`src/rtl/router_rr_param.sv`:
```
// router_rr_param: 5-port XY mesh router for single-flit packets.
// Port order everywhere is [core, north, east, south, west].
// Each input has a FIFO followed by an XY route calculator.
// Each output has a round-robin allocator and a one-entry output register.
// Optional feature macro: ROUTER_PERF_CNT_EN adds saturating per-output
// delivered-flit counters on o_flit_cnt.
module router_rr_param #(
    parameter int unsigned X_LOC      = 0,
    parameter int unsigned Y_LOC      = 0,
    parameter int unsigned X_NODES    = 4,
    parameter int unsigned Y_NODES    = 4,
    parameter int unsigned COORD_W    = 4,
    parameter int unsigned DATA_W     = 32,
    parameter int unsigned FIFO_DEPTH = 4,
    parameter int unsigned CNT_W      = 16
) (
    input  logic                      clk,
    input  logic                      reset,
    input  logic [4:0][DATA_W-1:0]    i_data,
    input  logic [4:0]                i_data_val,
    output logic [4:0]                o_en,
    output logic [4:0][DATA_W-1:0]    o_data,
    output logic [4:0]                o_data_val,
    input  logic [4:0]                i_en,
    output logic                      o_route_err
`ifdef ROUTER_PERF_CNT_EN
    ,
    output logic [4:0][CNT_W-1:0]     o_flit_cnt
`endif
);

    localparam int unsigned NumPorts  = 5;
    localparam int unsigned PortCore  = 0;
    localparam int unsigned PortNorth = 1;
    localparam int unsigned PortEast  = 2;
    localparam int unsigned PortSouth = 3;
    localparam int unsigned PortWest  = 4;
    localparam int unsigned PtrW      = $clog2(FIFO_DEPTH);
    localparam int unsigned CntFifoW  = PtrW + 1;
    localparam logic [CntFifoW-1:0] FullCnt = CntFifoW'(FIFO_DEPTH);

    // Input FIFO state
    logic [FIFO_DEPTH-1:0][DATA_W-1:0] mem_q [NumPorts];
    logic [FIFO_DEPTH-1:0][DATA_W-1:0] mem_d [NumPorts];
    logic [PtrW-1:0]                   wr_ptr_q [NumPorts];
    logic [PtrW-1:0]                   wr_ptr_d [NumPorts];
    logic [PtrW-1:0]                   rd_ptr_q [NumPorts];
    logic [PtrW-1:0]                   rd_ptr_d [NumPorts];
    logic [CntFifoW-1:0]               cnt_q [NumPorts];
    logic [CntFifoW-1:0]               cnt_d [NumPorts];
    logic [NumPorts-1:0]               en_q, en_d;
    logic [NumPorts-1:0]               push, pop;

    // Head of each FIFO and its routing request
    logic [DATA_W-1:0]                 head_data [NumPorts];
    logic [COORD_W-1:0]                x_dst [NumPorts];
    logic [COORD_W-1:0]                y_dst [NumPorts];
    logic [NumPorts-1:0]               head_val, head_bad;
    logic [NumPorts-1:0]               req [NumPorts];

    // Allocation
    logic [2:0]                        ptr_q [NumPorts];
    logic [2:0]                        ptr_d [NumPorts];
    logic [NumPorts-1:0]               gnt_any;
    logic [2:0]                        gnt_src [NumPorts];
    logic [2:0]                        cand;

    // Output registers and error flag
    logic [NumPorts-1:0][DATA_W-1:0]   out_data_q, out_data_d;
    logic [NumPorts-1:0]               out_val_q, out_val_d;
    logic                              err_q, err_d;

    // XY route on each valid FIFO head; out-of-range heads raise no request.
    always_comb begin
        head_val = '0;
        head_bad = '0;
        for (int k = 0; k < NumPorts; k++) begin
            head_data[k] = mem_q[k][rd_ptr_q[k]];
            x_dst[k]     = head_data[k][COORD_W-1:0];
            y_dst[k]     = head_data[k][2*COORD_W-1:COORD_W];
            head_val[k]  = (cnt_q[k] != '0);
            head_bad[k]  = head_val[k] &&
                           ((32'(x_dst[k]) >= X_NODES) || (32'(y_dst[k]) >= Y_NODES));
            req[k] = '0;
            if (head_val[k] && !head_bad[k]) begin
                if (32'(x_dst[k]) > X_LOC) begin
                    req[k][PortEast] = 1'b1;
                end else if (32'(x_dst[k]) < X_LOC) begin
                    req[k][PortWest] = 1'b1;
                end else if (32'(y_dst[k]) > Y_LOC) begin
                    req[k][PortSouth] = 1'b1;
                end else if (32'(y_dst[k]) < Y_LOC) begin
                    req[k][PortNorth] = 1'b1;
                end else begin
                    req[k][PortCore] = 1'b1;
                end
            end
        end
    end

    // Round-robin grant per output starting at ptr; bad heads are popped unrequested.
    always_comb begin
        ptr_d   = ptr_q;
        gnt_any = '0;
        gnt_src = '{default: '0};
        pop     = head_bad;
        cand    = '0;
        for (int j = 0; j < NumPorts; j++) begin
            if (!out_val_q[j] || i_en[j]) begin
                for (int unsigned off = 0; off < NumPorts; off++) begin
                    cand = 3'((32'(ptr_q[j]) + off) % NumPorts);
                    if (!gnt_any[j] && req[cand][j]) begin
                        gnt_any[j] = 1'b1;
                        gnt_src[j] = cand;
                    end
                end
                if (gnt_any[j]) begin
                    pop[gnt_src[j]] = 1'b1;
                    ptr_d[j] = (gnt_src[j] == 3'(NumPorts - 1)) ? 3'd0 : gnt_src[j] + 3'd1;
                end
            end
        end
    end

    // FIFO write/read bookkeeping; o_en follows the post-update occupancy.
    always_comb begin
        mem_d    = mem_q;
        wr_ptr_d = wr_ptr_q;
        rd_ptr_d = rd_ptr_q;
        cnt_d    = cnt_q;
        push     = '0;
        en_d     = '0;
        for (int k = 0; k < NumPorts; k++) begin
            push[k] = i_data_val[k] && en_q[k];
            if (push[k]) begin
                mem_d[k][wr_ptr_q[k]] = i_data[k];
                wr_ptr_d[k] = wr_ptr_q[k] + 1'b1;
            end
            if (pop[k]) begin
                rd_ptr_d[k] = rd_ptr_q[k] + 1'b1;
            end
            if (push[k] && !pop[k]) begin
                cnt_d[k] = cnt_q[k] + 1'b1;
            end else if (!push[k] && pop[k]) begin
                cnt_d[k] = cnt_q[k] - 1'b1;
            end
            en_d[k] = (cnt_d[k] != FullCnt);
        end
    end

    // Output registers: load on grant, otherwise drain when accepted downstream.
    always_comb begin
        out_data_d = out_data_q;
        out_val_d  = out_val_q;
        err_d      = err_q | (|head_bad);
        for (int j = 0; j < NumPorts; j++) begin
            if (gnt_any[j]) begin
                out_data_d[j] = head_data[gnt_src[j]];
                out_val_d[j]  = 1'b1;
            end else if (out_val_q[j] && i_en[j]) begin
                out_val_d[j]  = 1'b0;
            end
        end
    end

    // FIFO storage carries no reset; occupancy counters define validity.
    always_ff @(posedge clk) begin
        mem_q <= mem_d;
    end

    // Control state with synchronous reset.
    always_ff @(posedge clk) begin
        if (reset) begin
            wr_ptr_q   <= '{default: '0};
            rd_ptr_q   <= '{default: '0};
            cnt_q      <= '{default: '0};
            en_q       <= '1;
            ptr_q      <= '{default: '0};
            out_data_q <= '0;
            out_val_q  <= '0;
            err_q      <= 1'b0;
        end else begin
            wr_ptr_q   <= wr_ptr_d;
            rd_ptr_q   <= rd_ptr_d;
            cnt_q      <= cnt_d;
            en_q       <= en_d;
            ptr_q      <= ptr_d;
            out_data_q <= out_data_d;
            out_val_q  <= out_val_d;
            err_q      <= err_d;
        end
    end

    assign o_en        = en_q;
    assign o_data      = out_data_q;
    assign o_data_val  = out_val_q;
    assign o_route_err = err_q;

`ifdef ROUTER_PERF_CNT_EN
    logic [NumPorts-1:0][CNT_W-1:0] flit_cnt_q, flit_cnt_d;

    // Count deliveries per output, saturating instead of wrapping.
    always_comb begin
        flit_cnt_d = flit_cnt_q;
        for (int j = 0; j < NumPorts; j++) begin
            if (out_val_q[j] && i_en[j] && (flit_cnt_q[j] != {CNT_W{1'b1}})) begin
                flit_cnt_d[j] = flit_cnt_q[j] + 1'b1;
            end
        end
    end

    // Counter register.
    always_ff @(posedge clk) begin
        if (reset) begin
            flit_cnt_q <= '0;
        end else begin
            flit_cnt_q <= flit_cnt_d;
        end
    end

    assign o_flit_cnt = flit_cnt_q;
`else
    logic unused_cnt_w;
    assign unused_cnt_w = (CNT_W != 0);
`endif

endmodule
```
`config.mk`:
```
export PLATFORM = asap7
export DESIGN_NAME = router_rr_param
export DESIGN_NICKNAME = d
export VERILOG_FILES = /design/src/rtl/router_rr_param.sv
export SDC_FILE = /design/constraint.sdc
export NUM_CORES = 1
export LEC_CHECK = 0
export CORE_UTILIZATION = 28
export CORNER = BC
export DETAILED_ROUTE_END_ITERATION = 8
export DONT_BUFFER_PORTS = 1
export PLACE_DENSITY = 0.53
export SLEW_MARGIN = 20
export SYNTH_ARGS = -nofsm -noshare
export SYNTH_HDL_FRONTEND = slang
export SYNTH_SLANG_ARGS = --single-unit
```
`constraint.sdc`:
```
# times in ps, capacitances in fF
create_clock -name clk -period 435 [get_ports clk]
set_input_delay 21.75 -clock clk [delete_from_list [all_inputs] [get_ports clk]]
set_output_delay 21.75 -clock clk [all_outputs]
set_load 1 [all_outputs]
```
==> qor.yml, run 1 <==
cts_buffer_depth: 3
num_vias: 48000
area_growth_pct: 22.9
instances_no_fill: 6493
p_leak_uw: 0.467
worst_slew_pin_slew_ps: 246
fin_crit_sh_pct: 104
slowest_delay_ps: 46
cts_sinks: 789
first_pass_iters: 4
drc: 0
synth-main-ff-cell: "DFFHQNx1"
initial_core_util_pct: 28.1
placed_cell_area_um2: 605
hold_class: "input port to register"
die_area_mm2: 0.00231
grt_overflow: 0
drive_gt1_share_pct: 40.8
synth_top_area_share_pct: 38.7
grt_pass1_wl_um: 25500
syn_avg_cell_area_um2: 0.124
fin_util_pct: 34.6
synth_area_leaders: "DFFHQNx1 (39%), AO21x1 (14%), NOR2x1 (11%)"
whs_ps: 6.43
dp_hpwl_um: 12800
io_pins: 343
r2r_cells: 15
path_buf_inv: 1
routed_via_density: 7.39
crit_path_start: "rd_ptr_q[8]"
die_w_um: 48.1
p_per_area_mw_per_mm2: 26500
cts_tree: "built"
routed_wl_um: 18000
post-place-ws_ps: -23.8
syn_area_um2: 594
start_kind: "register"
fmax_mhz: 2210
cts-root-buf: "BUFx16f"
relSlewSlack_pct: 23.0
worstPathRequired_ps: 502
reg2reg_slack_ps: -18
dpl.cell_count: 5139
period_minus_slack_ps: 453
hold_viol_final: 0
critPathTopFamily: "compound AO/OA/AOI/OAI gates"
gp_congestion: 0.591
timing.rr.end: "cnt_q[8]"
arrival_ps: 520
cap_violations: 0
synth-seq-cells: 789
row_count: 170
reg2reg_from: "rd_ptr_q[8]"
yosys.area.top_type: "DFFHQNx1"
clk_latency_ps: 79
track_usage_pct: 8.94
crit_path_top_delay_cell: "DFFHQNx2"
yosysWarnings: 1
rsz0062_at_grt: "yes"
numPortBuffers: 0
avgRoutedWirePerCell_um: 2.77
path_cells: "BUFx12f, AND3x1, AO21x2, NAND3x1, AOI211x1, AND2x2, AO32x1, OA21x2, OR5x1, AO221x2, AO221x1, OA211x2, OR4x1, OA211x2, AO21x2"
whs_path_depth: 5
synthTopCellsByCount: "AO21x1 (974), DFFHQNx1 (789), NOR2x1 (731)"
cts-buffers-inserted: 45
cts.htree.levels: 2
layout_setup_ws_ps: -17.8
die_h_um: 48.1
grt_pass1_vias: 41600
synth_seq_area_share_pct: 38.7
violations: "setup timing"
crit_type: "register to register"
min_from: "i_data[93]"
initialDrtViolationCount: 840
fin_area_um2: 730
cts.clk_slew.worst_paths_ps: 15
synthDistinctLibCells: 51
nNetsFinal: 6205
postRouteAntennaNets: 0
cp-end-kind: "register"
synthCells: 4796
core-area_mm2: 0.00211
synth-async-reset-ratio_pct: 0
skew_ps: 12.8
worst-path-max-fanout: 24
grt_max_degree: 75
setup_viol: 89
min_to: "mem_q[381]"
synth.most_common_cell: "AO21x1"
antennaDiodeCount: 0
peakVddDrop_mv: 8.55
status: "complete, but fails checks"
maxSlewViolCount: 0
-- how the worst max path moves through the flow --
stage,to,cells after the start,slack [ps]
global route,cnt_q[8],15,-24
floorplan,cnt_q[6],16,-0.6
CTS,o_en[0],16,-12
finish,cnt_q[8],15,-18
detailed placement,cnt_q[8],15,-24
global placement,cnt_q[8],15,-18
-- cell type report --
class / instances / area, um^2
clock inverters: 11 / 2.27
fillers: 9977 / 1380
well taps: 426 / 12.4
multi-input cells: 3274 / 321
clock buffers: 70 / 24.2
tie cells: 66 / 2.89
flip-flops and latches: 789 / 230
inverters: 313 / 13.9
repair inverters: 1 / 0.0875
repair buffers: 1543 / 123
-- cells in the final DEF, fill, tap and decap left out, drive strengths merged, types with 9 or more instances in the layout --
cell type,Yosys,routed
AO32,31,31
TIELO,1,66
NOR3,10,10
AO221,26,26
AND4,19,19
AOI22,25,25
OAI21,149,149
AND3,101,101
OA211,221,221
AOI21,47,47
NOR2,731,731
AND5,14,14
INV,313,320
OAI22,28,28
AO22,22,22
OA21,97,97
AOI211,24,24
OR3,67,67
OR4,24,24
XNOR2,31,31
OR5,9,9
BUF,419,1613
AND2,219,219
DFFHQN,789,789
NAND2,200,200
AO21,976,976
OR2,159,159
-- through the flow --
stage	power, uW	TNS, ps
2_1_floorplan	13600	-0.585
3_3_place_gp	15500	-347
3_5_place_dp	15500	-604
4_1_cts	19000	-269
5_1_grt	19900	-1215
6_report	19400	-655
-- power breakdown --
group	switching (uW)	total, uW	internal [uW]
registers	833	5670	4840
clock network	1070	2750	1680
logic	5350	11000	5600
total	7260	19400	12100
-- cells by family after synthesis --
group / synth area share, %
DFF: 38.7
and+or+nand+nor: 23.5
buffers and inverters: 7.72
AOI/OAI and AO/OA: 29.2
xor gates and xnor gates: 0.874
other: 0.00737
-- sequential cells by signal, indices dropped and copies added (netlist names) --
name	cells
ptr_q	9
o_en	5
o_route_err	1
wr_ptr_q	10
cnt_q	15
o_data	96
o_data_val	3
mem_q	640
rd_ptr_q	10
-- worst reg2reg max path, stage delays in order, from the launching register on --
cell	delay (ps)
DFFHQNx2	46
BUFx12f	20
AND3x1	22
AO21x2	22
NAND3x1	17
AOI211x1	34
AND2x2	32
AO32x1	30
OA21x2	20
OR5x1	35
AO221x2	31
AO221x1	24
OA211x2	37
OR4x1	34
OA211x2	27
AO21x2	18
-- layer usage --
layer | GRT usage, % | routed length, um | up-vias
M3 | 17.4 | 8320 | 2655
M7 | 0 | 0 | -
M1 | - | - | 18600
M4 | 3.34 | 1870 | 384
M5 | 2.23 | 662 | 6
M2 | 20.7 | 7150 | 26400
M6 | 0 | 7 | 0
-- repair_timing --
item	4_1_cts	5_1_grt
cloned	5	6
setup buffers	27	13
hold endpoints to repair	717	186
pin swaps	48	61
resized for setup	50	71
setup endpoints to repair	91	105
hold buffers	1051	172
Power figures use the tool's default switching activity.
==> inputs of run 2 (changes only) <==
- CELL_PAD_IN_SITES_DETAIL_PLACEMENT: unset -> 1
- CELL_PAD_IN_SITES_GLOBAL_PLACEMENT: unset -> 1
- CTS_CLUSTER_SIZE: unset -> 24
- PLACE_DENSITY: 0.53 -> 0.62
==> qor.yml, run 2 (synthesized netlist as in run 1, its figures left out) <==
status: "complete, but fails checks"
violations: "setup timing"
cts-buffers-inserted: 45  # unchanged
layout_setup_ws_ps: -24.1  # -6.22 ps
m4_length_um: 1720  # -8.4%
cts.clk_slew.worst_paths_ps: 19  # +4 ps
num_vias: 48900  # +1.8%
die_w_um: 48.1  # unchanged
critPathTopFamily: "compound AO/OA/AOI/OAI gates"
first_pass_iters: 4  # unchanged
largest-register: "mem_q"
drive_gt1_share_pct: 41.3  # +0.51 points
antennaDiodeCount: 0  # unchanged
nFillCells: 12300  # +23%
hold_class: "input port to register"
final_common_cell: "BUFx2"
setup_viol: 86  # -3.4%
avgRoutedWirePerCell_um: 2.92  # +5.2%
grt_pass1_wl_um: 27000  # +5.8%
min_to: "mem_q[580]"
r2r_cells: 16  # +1
min_from: "i_data[4]"
cp_common_cell: "AND4x1"
reg2reg_slack_ps: -24  # -6 ps
clk_latency_ps: 77  # about the same
period_minus_slack_ps: 459  # +6.22 ps
largest_register_ffs: 640  # unchanged
area_growth_pct: 24.0
mostFrequentLayoutCells: "BUFx2 (1263), AO21x1 (956), DFFHQNx1 (782)"
track_usage_pct: 9.45  # +0.51 points
whs_ps: 3.03  # -3.40 ps
relSlewSlack_pct: 17.7  # -5.3 points
fmax_mhz: 2180  # -1.4%
path_buf_inv: 3  # +2
nNetsFinal: 6254  # +0.79%
seqPwrFrac_pct: 28.8  # -0.5 points
skew_ps: 10.4  # -2.36 ps
wl_m2_um: 7670  # +7.2%
grt_max_degree: 73  # -2.7%
slowest_delay_ps: 55  # +9 ps
grt_overflow: 0  # unchanged
worst-path-max-fanout: 7  # -71%
io_pins: 343  # unchanged
arrival_ps: 527  # +7 ps
post-place-ws_ps: -19.4  # +4.40 ps
share_comb_of_total_power_pct: 57.1  # +0.6 points
numPortBuffers: 0  # unchanged
wl_m3_um: 9080  # +9.2%
reg2reg_from: "rd_ptr_q[2]"
row_count: 170  # unchanged
die_h_um: 48.1  # unchanged
timing.rr.end: "cnt_q[8]"
cts_sinks: 789  # unchanged
crit_path_top_delay_cell: "DFFHQNx2"
dp_hpwl_um: 13300  # +3.3%
routed_via_density: 7.47  # +1.0%
p_per_area_mw_per_mm2: 26800  # +1.1%
hold_viol_final: 0  # unchanged
cts-root-buf: "BUFx16f"
grt_pass1_vias: 44100  # +5.9%
p_int_uw: 12300  # +1.4%
fin_crit_sh_pct: 106  # +1.4 points
tns_ps: -883  # -228 ps
maxSlewViolCount: 0  # unchanged
p_switching_uw: 7470  # +2.8%
gp_congestion: 0.598  # +1.1%
initial_core_util_pct: 28.1  # unchanged
cts.htree.levels: 2  # unchanged
finalPower_uw: 19700  # +1.9%
routed_wl_um: 19100  # +6.0%
clkPwrFrac_pct: 14.1  # about the same
fin_util_pct: 34.9  # +0.29 points
die_area_mm2: 0.00231  # unchanged
postRouteAntennaNets: 0  # unchanged
cp-end-kind: "register"
p_leak_uw: 0.474  # +1.3%
worst_slew_pin_slew_ps: 263  # +16.9 ps
drc: 0  # unchanged
worstPathRequired_ps: 502  # about the same
initialDrtViolationCount: 902  # +7.4%
crit_type: "register to register"
rsz0062_at_grt: "yes"
peakVddDrop_mv: 8.76  # +2.4%
path_cells: "INVx4, BUFx3, AND4x1, OR4x2, BUFx6f, AND4x1, AO32x1, AOI221x1, AND4x1, AO32x2, OA31x2, OA22x2, OA211x2, OR4x1, OA211x2, AO21x2"
cts_buffer_depth: 3  # unchanged
p_sw_share_pct: 37.8  # +0.33 points
start_kind: "register"
cts_tree: "built"
whs_path_depth: 5  # unchanged
cap_violations: 0  # unchanged
core-area_mm2: 0.00211  # unchanged
==> run 2: cell types whose count changed in the layout (fill, tap and decap cells not counted), sizes merged <==
cell,before,now
INV,320,321
BUF,1613,1660
OA211,221,222
AND2,219,220
CKINVDC,5,6
==> run 2: area by class of cell <==
class / count / area [um^2] / area share [%]
Timing Repair Buffer: 1591 / 128 / 17.4
Sequential cell: 789 / 230 / 31.3
Tap cell: 426 / 12.4 / 1.69
Tie cell: 66 / 2.89 / 0.392
Clock buffer: 69 / 24.3 / 3.30
Multi-Input combinational cell: 3276 / 322 / 43.7
Inverter: 313 / 13.9 / 1.89
Clock inverter: 14 / 2.92 / 0.396
==> run 2: metal layers <==
metal	vias to the layer above	track usage, %
M6	2	0.0159
M4	366	2.88
M1	18700	-
M2	27300	22.0
M3	2490	19.1
M5	6	2.09
M7	-	0
==> run 2: power groups by stage <==
stage	Sequential [uW]	Clock [uW]	Combinational (uW)
2_1_floorplan	5690	0	7950
3_3_place_gp	5770	0	9810
3_5_place_dp	5780	0	9860
4_1_cts	5690	2810	10700
5_1_grt	5750	2890	11700
6_report	5690	2780	11300
==> run 2: per-stage QoR <==
step	area, um^2	cells
final	736	6544
after global placement	605	5138
after CTS	714	6307
after detailed placement	605	5138
after floorplan	597	4861
after global routing	736	6544
==> run 2: how the worst max path moves through the flow <==
stage | startpoint | to | slack, ps | cells past startpoint
after floorplan | rd_ptr_q[8] | cnt_q[6] | -0.6 | 16
after global placement | rd_ptr_q[5] | o_data[95] | -17 | 17
after detailed placement | rd_ptr_q[4] | cnt_q[13] | -19 | 16
after CTS | rd_ptr_q[2] | cnt_q[8] | -11 | 16
after global routing | rd_ptr_q[8] | cnt_q[8] | -27 | 16
final | rd_ptr_q[2] | cnt_q[8] | -24 | 16
==> run 2: worst reg2reg max path: cells and delay by family (launching register included) <==
| kind | cells | stage delay [ps] |
|---|---|---|
| AOI/OAI and AO/OA | 8 | 221 |
| DFF | 1 | 55 |
| buffers and inverters | 3 | 49 |
| and+or+nand+nor | 5 | 124 |
==> run 2: what timing repair did <==
action / 4_1_cts / 5_1_grt
setup buffers: 31 / 25
gates resized for setup: 43 / 91
endpoints found under the setup margin: 94 / 104
hold endpoints to repair: 719 / 195
hold buffers: 1052 / 204
pin swaps: 37 / 69
gates cloned: 3 / 8
==> inputs of run 3 (changes only) <==
==> constraint.sdc (replaced) <==
# times in ps, capacitances in fF
create_clock -name clk -period 435 [get_ports clk]
set_input_delay 43.5 -clock clk [delete_from_list [all_inputs] [get_ports clk]]
set_output_delay 43.5 -clock clk [all_outputs]
set_load 1 [all_outputs]
==> qor.yml, run 3 (synthesized netlist as in run 1, its figures left out) <==
cts_sinks: 789  # unchanged
core-area_mm2: 0.00211  # unchanged
rsz0062_at_grt: "yes"
period_minus_slack_ps: 456  # -3.47 ps
p_leak_uw: 0.469  # -1.1%
routed_wl_um: 18700  # -1.9%
antennaDiodeCount: 0  # unchanged
fmax_mhz: 2190  # +0.76%
worst_slew_pin_slew_ps: 250  # -13.0 ps
drc: 0  # unchanged
final_common_cell: "BUFx2"
timing.rr.end: "o_data[82]"
layout_setup_ws_ps: -20.6  # +3.47 ps
path_buf_inv: 4  # +1
crit_path_top_delay_cell: "DFFHQNx2"
first_pass_iters: 4  # unchanged
routed_via_density: 7.58  # +1.4%
grt_max_degree: 79  # +8.2%
postRouteAntennaNets: 0  # unchanged
whs_ps: -31.2  # -34.2 ps
cts.htree.levels: 2  # unchanged
critical_path_depth: 17  # +1
arrival_ps: 527  # about the same
mostFrequentLayoutCells: "BUFx2 (1014), AO21x1 (952), DFFHQNx1 (782)"
cp-endpoint: "o_data[82]"
grt_pass1_vias: 43900  # -0.33%
relSlewSlack_pct: 21.8  # +4.1 points
cts-root-buf: "BUFx16f"
finalPower_uw: 19800  # +0.17%
cap_violations: 0  # unchanged
worstPathRequired_ps: 506  # +3 ps
reg2reg_slack_ps: -21  # +3 ps
hold_class: "input port to register"
r2r_cells: 17  # +1
placed_cell_area_um2: 606  # +0.19%
initial_core_util_pct: 28.1  # unchanged
hold_viol_final: 11  # +11
worst-path-max-fanout: 15  # +8
m4_length_um: 1760  # +2.3%
setup_viol: 89  # +3.5%
violations: "hold timing, setup timing"
numPortBuffers: 0  # unchanged
area_growth_pct: 21.4
clk_latency_ps: 82  # +4 ps
fin_area_um2: 721  # -2.0%
avgRoutedWirePerCell_um: 2.96  # +1.4%
wl_m3_um: 8950  # -1.5%
die_area_mm2: 0.00231  # unchanged
skew_ps: 12.3  # +1.91 ps
status: "complete, but fails checks"
num_vias: 47900  # -1.9%
crit_path_start: "rd_ptr_q[6]"
cts.clk_slew.worst_paths_ps: 16  # -3 ps
die_h_um: 48.1  # unchanged
instances_no_fill: 6327  # -3.3%
io_pins: 343  # unchanged
path_cells: "BUFx6f, NAND2x1, OA211x2, OR4x1, OA211x2, AO32x1, BUFx3, AO21x1, OA222x2, OR3x2, OA31x2, BUFx6f, BUFx3, OA211x2, OR3x1, OA211x2, OA21x2"
critPathTopFamily: "compound AO/OA/AOI/OAI gates"
nFillCells: 12100  # -1.2%
nNetsFinal: 6037  # -3.5%
grt_pass1_wl_um: 26700  # -0.85%
track_usage_pct: 9.34  # -0.11 points
maxSlewViolCount: 0  # unchanged
dp_hpwl_um: 13300  # +0.22%
initialDrtViolationCount: 871  # -3.4%
start_kind: "register"
slowest_delay_ps: 50  # -5 ps
row_count: 170  # unchanged
p_per_area_mw_per_mm2: 27400  # +2.3%
fin_crit_sh_pct: 105  # -0.80 points
cts-buffers-inserted: 44  # -2.2%
peakVddDrop_mv: 7.97  # -8.9%
grt_overflow: 0  # unchanged
reg2reg_from: "rd_ptr_q[6]"
crit_type: "register to register"
wl_m2_um: 7530  # -1.8%
post-place-ws_ps: -25.3  # -5.87 ps
cts_buffer_depth: 3  # unchanged
dpl.cell_count: 5155  # +0.33%
gp_congestion: 0.593  # -0.80%
cp-end-kind: "register"
cp_common_cell: "OA211x2"
largest-register: "mem_q"
drive_gt1_share_pct: 39.4  # -1.9 points
die_w_um: 48.1  # unchanged
cts_tree: "built"
ctsHoldBuffers: 1003  # -4.7%
largest_register_ffs: 640  # unchanged
run 3: changes by cell type in the layout (fill, tap and decap cells not counted), moves of 4 or more:
cell	previous run	this run
AO21x2	20	24
BUFx2	1263	1014
AO21x1	956	952
BUFx3	227	247
BUFx6f	86	103
AO22x1	15	8
AO22x2	7	14
run 3: per-stage QoR:
| step | setup TNS, ps | utilization [%] | hold WS, ps |
|---|---|---|---|
| 3_3_place_gp | -703 | 28.7 | 37.0 |
| 2_1_floorplan | -0.585 | - | 34.3 |
| 6_report | -894 | 34.1 | -31.2 |
| 4_1_cts | -719 | 33.8 | -26.0 |
| 3_5_place_dp | -1028 | 28.7 | 37.2 |
| 5_1_grt | -1908 | 34.1 | -39.0 |
run 3: how the worst min path moves through the flow:
stage	from	endpoint	slack (ps)	cells past startpoint
floorplan	o_data[14]	o_data[14]	34	1
global placement	o_data[6]	o_data[6]	37	1
detailed placement	o_data[2]	o_data[2]	37	1
CTS	reset	o_data[105]	-26	1
global route	reset	o_data[105]	-39	1
finish	reset	o_data[105]	-31	1
run 3: timing repair:
action                                  CTS  global route
setup buffers                            35            33
resized for setup                        93            95
endpoints found under the hold margin   694            29
pin swaps                                48            94
cloned                                   11             6
endpoints found under the setup margin  107           108
run 3: final cells by class:
| type | count | area [um^2] | share of cell area [%] |
|---|---|---|---|
| multi-input cells | 3275 | 322 | 44.6 |
| clock buffers | 68 | 23.3 | 3.22 |
| inverters | 313 | 13.9 | 1.92 |
| tie cells | 66 | 2.89 | 0.400 |
| clock inverters | 14 | 2.35 | 0.326 |
| repair buffers | 1376 | 114 | 15.9 |
| well taps | 426 | 12.4 | 1.72 |
| flip-flops and latches | 789 | 230 | 31.9 |
run 3: power breakdown:
group / internal (uW) / switching [uW] / total [uW] / leakage [uW]
clock: 1620 / 1080 / 2700 / 0.0251
sequential: 4840 / 843 / 5680 / 0.122
combinational: 5860 / 5540 / 11400 / 0.321
total: 12300 / 7470 / 19800 / 0.469
run 3: routing by layer:
metal	global-route usage, %	share of wire (%)
M6	0.0769	0.11
M2	22.1	40
M4	2.56	9.4
M7	0	0
M3	19.0	48
M5	1.73	2.5
